--- src/rtl/pipelined_component_counter_multi_if.sv ---
// Graph-feed and result bus of the component counter: valid/ready graph input,
// single-cycle result strobe with count, overflow flag and sideband.
interface pipelined_component_counter_multi_if #(
    parameter int VAR_COUNT        = 7,
    parameter int COUNT_WIDTH      = 6,
    parameter int EXTRA_DATA_WIDTH = 10
);
    logic                          in_valid;
    logic                          in_ready;
    logic [(1 << VAR_COUNT)-1:0]   graph_in;
    logic [EXTRA_DATA_WIDTH-1:0]   extra_in;
    logic                          out_valid;
    logic [COUNT_WIDTH-1:0]        count_out;
    logic                          overflow_out;
    logic [EXTRA_DATA_WIDTH-1:0]   extra_out;

    modport master (
        output in_valid, graph_in, extra_in,
        input  in_ready, out_valid, count_out, overflow_out, extra_out
    );

    modport slave (
        input  in_valid, graph_in, extra_in,
        output in_ready, out_valid, count_out, overflow_out, extra_out
    );
endinterface

--- src/rtl/pipelined_component_counter_multi.sv ---
// Connected-component counter for 2^VAR_COUNT-bit graphs bounded by a top mask.
// LOOP_LATENCY graphs circulate in a slot ring; the head slot takes one step per visit.
module pipelined_component_counter_multi #(
    parameter int VAR_COUNT        = 7,
    parameter int LOOP_LATENCY     = 8,
    parameter int COUNT_WIDTH      = 6,
    parameter int EXTRA_DATA_WIDTH = 10
) (
    input  logic                                 clk,
    input  logic                                 rst,
    input  logic [(1 << VAR_COUNT)-1:0]          top,
    pipelined_component_counter_multi_if.slave   bus,
    output logic [$clog2(LOOP_LATENCY+1)-1:0]    busy_count
);
    localparam int W  = 1 << VAR_COUNT;
    localparam int LL = LOOP_LATENCY;
    localparam int BW = $clog2(LOOP_LATENCY + 1);
    localparam int CW = COUNT_WIDTH;
    localparam int XW = EXTRA_DATA_WIDTH;

    logic [LL-1:0]         slot_vld;
    logic [LL-1:0][W-1:0]  slot_l;
    logic [LL-1:0][W-1:0]  slot_e;
    logic [LL-1:0][CW-1:0] slot_cnt;
    logic [LL-1:0]         slot_ovf;
    logic [LL-1:0][XW-1:0] slot_extra;

    logic          head_done, head_free, finish, accept;
    logic          nxt_vld, nxt_ovf;
    logic [W-1:0]  nxt_l, nxt_e, seed_bit, grow;
    logic [CW-1:0] nxt_cnt;
    logic [XW-1:0] nxt_extra;

    // Bits whose index has variable v cleared.
    function automatic logic [W-1:0] var_mask(input int v);
        logic [W-1:0] m;
        m = '0;
        for (int i = W - 1; i >= 0; i--)
            m = {m[W-2:0], ((i >> v) & 1) == 0};
        return m;
    endfunction

    function automatic logic [W-1:0] up_close(input logic [W-1:0] x);
        logic [W-1:0] r;
        r = x;
        for (int v = 0; v < VAR_COUNT; v++)
            r = r | ((r & var_mask(v)) << (1 << v));
        return r;
    endfunction

    function automatic logic [W-1:0] down_close(input logic [W-1:0] x);
        logic [W-1:0] r;
        r = x;
        for (int v = 0; v < VAR_COUNT; v++)
            r = r | ((r >> (1 << v)) & var_mask(v));
        return r;
    endfunction

    function automatic logic [W-1:0] lowest_bit(input logic [W-1:0] x);
        return x & (~x + W'(1));
    endfunction

    function automatic logic [CW-1:0] sat_inc(input logic [CW-1:0] c);
        return (&c) ? c : c + CW'(1);
    endfunction

    assign head_done    = (slot_e[0] == '0) && (slot_l[0] == '0);
    assign head_free    = !slot_vld[0] || head_done;
    assign finish       = slot_vld[0] && head_done;
    assign accept       = head_free && bus.in_valid && !rst;
    assign bus.in_ready = head_free && !rst;
    assign seed_bit     = lowest_bit(slot_l[0]);
    assign grow         = slot_l[0] & down_close(up_close(slot_e[0]) & top);

    always_comb begin
        nxt_vld   = slot_vld[0];
        nxt_l     = slot_l[0];
        nxt_e     = slot_e[0];
        nxt_cnt   = slot_cnt[0];
        nxt_ovf   = slot_ovf[0];
        nxt_extra = slot_extra[0];
        if (accept) begin
            nxt_vld   = 1'b1;
            nxt_l     = bus.graph_in;
            nxt_e     = '0;
            nxt_cnt   = '0;
            nxt_ovf   = 1'b0;
            nxt_extra = bus.extra_in;
        end else if (finish) begin
            nxt_vld = 1'b0;
        end else if (slot_vld[0]) begin
            if (slot_e[0] == '0) begin
                nxt_e   = seed_bit;
                nxt_l   = slot_l[0] & ~seed_bit;
                nxt_cnt = sat_inc(slot_cnt[0]);
                nxt_ovf = slot_ovf[0] | (&slot_cnt[0]);
            end else begin
                nxt_e = grow;
                nxt_l = slot_l[0] & ~grow;
            end
        end
    end

    // Ring advance: the head result re-enters at the tail, the rest move one step toward the head
    always_ff @(posedge clk) begin
        if (rst) begin
            slot_vld   <= '0;
            busy_count <= '0;
        end else begin
            slot_vld   <= {nxt_vld, slot_vld[LL-1:1]};
            busy_count <= busy_count + BW'(accept && !slot_vld[0]) - BW'(finish && !accept);
        end
    end

    always_ff @(posedge clk) begin
        slot_l     <= {nxt_l, slot_l[LL-1:1]};
        slot_e     <= {nxt_e, slot_e[LL-1:1]};
        slot_cnt   <= {nxt_cnt, slot_cnt[LL-1:1]};
        slot_ovf   <= {nxt_ovf, slot_ovf[LL-1:1]};
        slot_extra <= {nxt_extra, slot_extra[LL-1:1]};
    end

    // Result register: loaded only on FINISH so the last result holds between strobes
    always_ff @(posedge clk) begin
        if (rst) begin
            bus.out_valid    <= 1'b0;
            bus.count_out    <= '0;
            bus.overflow_out <= 1'b0;
            bus.extra_out    <= '0;
        end else begin
            bus.out_valid <= finish;
            if (finish) begin
                bus.count_out    <= slot_cnt[0];
                bus.overflow_out <= slot_ovf[0];
                bus.extra_out    <= slot_extra[0];
            end
        end
    end
endmodule

--- src/flat_wrapper.sv ---
// flat-port wrapper written by rule: the top's interface ports become plain ports
module pipelined_component_counter_multi_flat 
#(
    parameter int VAR_COUNT        = 7,
    parameter int LOOP_LATENCY     = 8,
    parameter int COUNT_WIDTH      = 6,
    parameter int EXTRA_DATA_WIDTH = 10
)
  (clk, rst, top, busy_count, bus_in_valid, bus_graph_in, bus_extra_in, bus_in_ready, bus_out_valid, bus_count_out, bus_overflow_out, bus_extra_out);
  pipelined_component_counter_multi_if #(.VAR_COUNT(VAR_COUNT), .COUNT_WIDTH(COUNT_WIDTH), .EXTRA_DATA_WIDTH(EXTRA_DATA_WIDTH)) bus_i ();
  input  logic clk;
  input  logic rst;
  input  logic [(1 << VAR_COUNT)-1:0] top;
  output logic [$clog2(LOOP_LATENCY+1)-1:0] busy_count;
  input wire logic [$bits(bus_i.in_valid)-1:0] bus_in_valid;
  input wire logic [$bits(bus_i.graph_in)-1:0] bus_graph_in;
  input wire logic [$bits(bus_i.extra_in)-1:0] bus_extra_in;
  output wire logic [$bits(bus_i.in_ready)-1:0] bus_in_ready;
  output wire logic [$bits(bus_i.out_valid)-1:0] bus_out_valid;
  output wire logic [$bits(bus_i.count_out)-1:0] bus_count_out;
  output wire logic [$bits(bus_i.overflow_out)-1:0] bus_overflow_out;
  output wire logic [$bits(bus_i.extra_out)-1:0] bus_extra_out;
  assign bus_i.in_valid = bus_in_valid;
  assign bus_i.graph_in = bus_graph_in;
  assign bus_i.extra_in = bus_extra_in;
  assign bus_in_ready = bus_i.in_ready;
  assign bus_out_valid = bus_i.out_valid;
  assign bus_count_out = bus_i.count_out;
  assign bus_overflow_out = bus_i.overflow_out;
  assign bus_extra_out = bus_i.extra_out;
  pipelined_component_counter_multi #(.VAR_COUNT(VAR_COUNT), .LOOP_LATENCY(LOOP_LATENCY), .COUNT_WIDTH(COUNT_WIDTH), .EXTRA_DATA_WIDTH(EXTRA_DATA_WIDTH)) u_core (.clk(clk), .rst(rst), .top(top), .bus(bus_i), .busy_count(busy_count));
endmodule
--- config.mk ---
export PLATFORM = asap7
export DESIGN_NAME = pipelined_component_counter_multi_flat
export DESIGN_NICKNAME = d
export VERILOG_FILES = /design/src/rtl/pipelined_component_counter_multi_if.sv /design/src/rtl/pipelined_component_counter_multi.sv /design/src/flat_wrapper.sv
export SDC_FILE = /design/constraint.sdc
export NUM_CORES = 2
export LEC_CHECK = 0
export BUFFER_PORTS_ARGS = -buffer_cell BUFx2_ASAP7_75t_R
export CORE_MARGIN = 0.5
export CORE_UTILIZATION = 60
export CORNER = WC
export CTS_CLUSTER_SIZE = 8
export DETAILED_ROUTE_END_ITERATION = 10
export PLACE_DENSITY = 0.89
export SETUP_SLACK_MARGIN = 40.0
export SLEW_MARGIN = 20
export SYNTH_ARGS = -nofsm -noshare
export SYNTH_HDL_FRONTEND = slang
export SYNTH_SLANG_ARGS = --single-unit
--- constraint.sdc ---
# times in ps, capacitances in fF
create_clock -name clk -period 760 [get_ports clk]
set_clock_uncertainty 15 [all_clocks]
set_input_delay 152 -clock clk [delete_from_list [all_inputs] [get_ports clk]]
set_output_delay 152 -clock clk [all_outputs]
set_load 1 [all_outputs]
## Word-level counts from Yosys, hierarchy flattened

Index checks and enable logic that the tools add are counted.
Widths: inputs -> output; s select.

| storage, ports and cells | value |
|---|---|
| word-level logic and storage cells | 98 |
| flip-flop bits (word level) | 2,214 |

| operators by class | value |
|---|---|
| reductions and logical operators | 14 |
| muxes and demuxes | 17 |
| add/subtract/negate cells | 4 |
| bitwise logic cells | 23 |

Operator list:

| operator | number |
|---|---|
| $mux 128 | 7 |
| $or 128x128->128 | 7 |
| $and 128x128->128 | 5 |
| $not 128->128 | 3 |
| $logic_not 128->1 | 2 |
| $add 128x1->128 const B | 1 |
| $or 128x112->128 | 1 |
| $or 128x120->128 | 1 |
| $or 128x124->128 | 1 |
| $or 128x126->128 | 1 |
| $or 128x127->128 | 1 |
| $or 128x64->128 | 1 |
| $or 128x96->128 | 1 |
| $mux 6 | 4 |
| $mux 10 | 1 |
| $logic_and 1x1->1 | 7 |
| $add 6x1->6 const B | 1 |
| $reduce_and 6->1 | 1 |
| $mux 1 | 5 |
| $add 4x1->4 | 1 |
| $sub 4x1->4 | 1 |
| $logic_not 1->1 | 3 |
| $logic_or 1x1->1 | 1 |
| $or 1x1->1 | 1 |

## Depth between registers and ports, before layout

| depth | value |
|---|---|
| depth in word-level cells | 22 |
| gate-level depth with buffers | 13 |

## Worst setup path after synthesis

No wires, ideal clock.

| timing | value |
|---|---|
| kind | reg2out |
| start point | reg u_core.slot_l[10] in the netlist's numbering |
| end point | out bus_in_ready |
| cell stages (with the launch flop) | 9 |
| path slack | 18.6 ps |
| arrival time | 574.4 ps |
| path buffers | 2 |
| path through | DFFHQNx1 > AND4x1 > AND5x1 > AND3x2 > AND5x1 > AO21x2 > BUFx2 > BUFx2 > AND2x2 |

| on the way | value |
|---|---|
| longest elaborated chain between the ends | 4 |

RTL lines:

| what | line | text |
|---|---|---|
| start, declared | pipelined_component_counter_multi.sv:22 | `logic [LL-1:0][W-1:0] slot_l;` |
| start signal, assigned | pipelined_component_counter_multi.sv:116 | `slot_l <= {nxt_l, slot_l[LL-1:1]};` |
| $logic_not 128->1 | pipelined_component_counter_multi.sv:67 | `assign head_done = (slot_e[0] == '0) && (slot_l[0] == '0);` |
| $logic_and 1x1->1 | pipelined_component_counter_multi.sv:67 |  |
| $logic_or 1x1->1 | pipelined_component_counter_multi.sv:68 | `assign head_free = !slot_vld[0] \|\| head_done;` |
| $logic_and 1x1->1 | pipelined_component_counter_multi.sv:71 | `assign bus.in_ready = head_free && !rst;` |
| end, declared | flat_wrapper.sv:18 | `output wire logic [$bits(bus_i.in_ready)-1:0] bus_in_ready;` |

No other way between the ends.

## Worst setup path in the final report

| timing | value |
|---|---|
| start point | reg u_core.slot_l[122] in the netlist's numbering |
| end point | out bus_in_ready |

The elaborated chain is that of the path after synthesis.

==> impl_metrics.toml <==
[synthesis]
yosys_register_bits = 2214
syn_area_per_cell_um2 = 0.148
synth_top_cell_by_area = "DFFHQNx1"
syn_area_um2 = 949
synthCells = 6426
ys.flop_type = "DFFHQNx1"
synth_common_cells = "DFFHQNx1 (2214), INVx1 (2136), AND4x1 (344)"
yosysMostFrequentCell = "DFFHQNx1"
synth.net_count = 6695
synth_cell_types = 42
yosysSeqAreaShare_pct = 68.0
yosysWarnings = 1
ys_async_sr_fraction_pct = 0
synth_top_area_share_pct = 68.0
synthTopCellsByArea = "DFFHQNx1 (68%), INVx1 (9.8%), AND4x1 (3.7%)"

[finish]
regArea_um2 = 646
syn_to_final_growth_pct = 18.1
n_antenna_cell = 0
fin_area_um2 = 1120
n_fill_cell = 4876
drive_gt1_share_pct = 24.7
nets = 7707
multiInputGateArea_um2 = 196

[timing]
period_needed_ps = 853
hold_viol_final = 0
tightest_slew_ps = 233
layout_setup_ws_ps = -93.5
period_share_pct = 112
rsz0062_at_grt = "true"
max_freq_mhz = 1170
drv_slew = 0
finalSetupViolCount = 1
timing.slew.headroom_pct = 27.1

[placed_design]
placed_area_um2 = 982
gp_congestion = 0.833
numPortBuffers = 291
place_hpwl_mm = 19.7

[global_route]
grt_max_degree = 54
track_usage_pct = 20.2
grt-ovfl-total = 0
grt_pass1_wl_mm = 38.6
grt_pass1_vias = 58235

[power]
internal_power_mw = 5.51
p_per_area_nw_per_um2 = 6350
power.total_mw = 7.12
p_leak_nw = 13500
p_seq_share_pct = 45.4
power.switching_mw = 1.59
swShare_pct = 22.3
irDropWorstVdd_mv = 3.02
comb_power_share_pct = 7.1
pwr-share-clk_pct = 47.5

[detailed_routing]
drc = 0
wl_m4_mm = 5.64
wirelength_mm = 29.4
vias = 63999
top_layer = "M7"
drtIter0Drc = 2266
via_per_inst = 8.17
post_drt_wl_per_cell_um = 3.76
m3_length_mm = 13.2
wl_m2_mm = 7.00
drtPass1Iterations = 7
ant_nets = 0

[cts]
cts_root_buf = "BUFx8"
clk_latency_ps = 237
clkSinkCount = 2214
numCtsBuffers = 326
cts.path.max_buffers = 4
cts_tree = "built"
cts_htree_levels = 5
clk_pin_slew_worst_paths_ps = 16

[floorplanning]
die_y_um = 40.8
start_util_pct = 60.2
dieArea_um2 = 1660
ios = 292
num_rows = 147
core_area_um2 = 1580
die_x_um = 40.8

[critical_path]
crit_type = "reg -> out"
cp_max_fo = 4
cp-start-kind = "register"
worstPathRequired_ps = 593
arrival_ps = 687
critPathCaptureType = "output port"

[outcome]
violations = "setup timing"
outcome = "finished with violations"

[worst_hold_path]
hold_class = "reg -> reg"

[job]
maxCapViolations = 0
cell type report:
cell class              count  share of cell area, %
well taps                 368                  0.957
clock buffers             342                   9.10
multi-input cells        1833                   17.4
inverters                2136                   8.34
clock inverters            10                  0.177
repair buffers            927                   6.35
flip-flops and latches   2214                   57.6
cell families (layout without fill, tap and decap cells):
family	after synthesis	in the layout	synth area share, %
buf+inv	2380	3415	11.9
flops	2214	2214	68.0
simple gates	1226	1226	12.6
compound gates	602	603	7.41
xor+xnor	4	4	0.0676
critical path: stages, from the launching register on:
cell and delay [ps]:
DFFHQNx1 103, AND3x1 75, AND2x2 48, AND5x2 65, AND5x2 60, AO21x2 37
AND2x4 31, BUFx6f 27
routing by layer:
metal | vias up | global-route usage (%)
M2 | 31633 | 34.9
M4 | 2571 | 13.5
M6 | 53 | 1.09
M1 | 21202 | -
M3 | 8098 | 39.4
M5 | 442 | 11.5
M7 | - | 0.859
flip-flops by register name (all words and copies together) (netlist names):
signal                   count
u_core.bus.extra_out        10
u_core.slot_extra           80
u_core.slot_e             1024
u_core.slot_vld              8
u_core.busy_count            4
u_core.slot_l             1024
u_core.bus.count_out         6
u_core.bus.overflow_out      1
u_core.slot_ovf              8
u_core.bus.out_valid         1
u_core.slot_cnt             48
layout by cell type, fill, tap and decap left out, drive strengths merged, types with 3 or more instances in the layout:
master and instances:
AND2 124, AND3 155, AND4 348, AND5 107, AO21 143, AO31 13, AO32 64, AOI21 25
AOI211 7, AOI221 14, BUF 1269, DFFHQN 2214, INV 2144, NAND2 191, NAND3 34, NOR2 104
OA21 141, OA211 64, OA22 8, OA31 5, OAI21 42, OAI22 69, OR2 90, OR3 41
OR4 21, OR5 9, XNOR2 3
through the flow:
stage                     hold WS, ps  setup WS (ps)  cells  util, %  setup TNS (ps)
final                            4.68          -93.5   7830     71.1           -93.5
after CTS                       0.397          -89.1   7764     70.6           -89.1
after floorplan                  47.6           42.1   6426        -               0
after detailed placement         48.0           3.76   7089     62.3               0
after global placement           47.6           14.0   7089     62.3               0
after global routing          -0.0543          -97.1   7830     71.1           -97.1
worst paths after layout:
| kind | from | endpoint | slack (ps) | depth (start not counted) |
|---|---|---|---|---|
| worst max-delay path | u_core.slot_l[122] | bus_in_ready | -93 | 7 |
| worst min-delay path | u_core.slot_l[365] | u_core.slot_l[237] | 5 | 1 |
| worst max register to register | u_core.slot_e[19] | u_core.slot_l[972] | 7 | 10 |
| worst min register to register | u_core.slot_l[365] | u_core.slot_l[237] | 5 | 1 |
power groups by stage:
stage	Sequential, mW	Clock (mW)	Combinational (mW)
final	3.23	3.38	0.505
after global routing	3.23	3.47	0.504
after CTS	3.22	3.35	0.464
after detailed placement	3.27	0	0.418
after global placement	3.27	0	0.407
after floorplan	3.25	0	0.294
repair_timing:
action | 4_1_cts | 5_1_grt
gates resized for setup | 70 | 75
cloned | 1 | 4
setup buffers | 58 | 53
setup endpoints to repair | 101 | 154
pin swaps | 30 | 29
hold buffers | 264 | 9
endpoints found under the hold margin | 146 | 9
(Power assumes the default switching activity.)
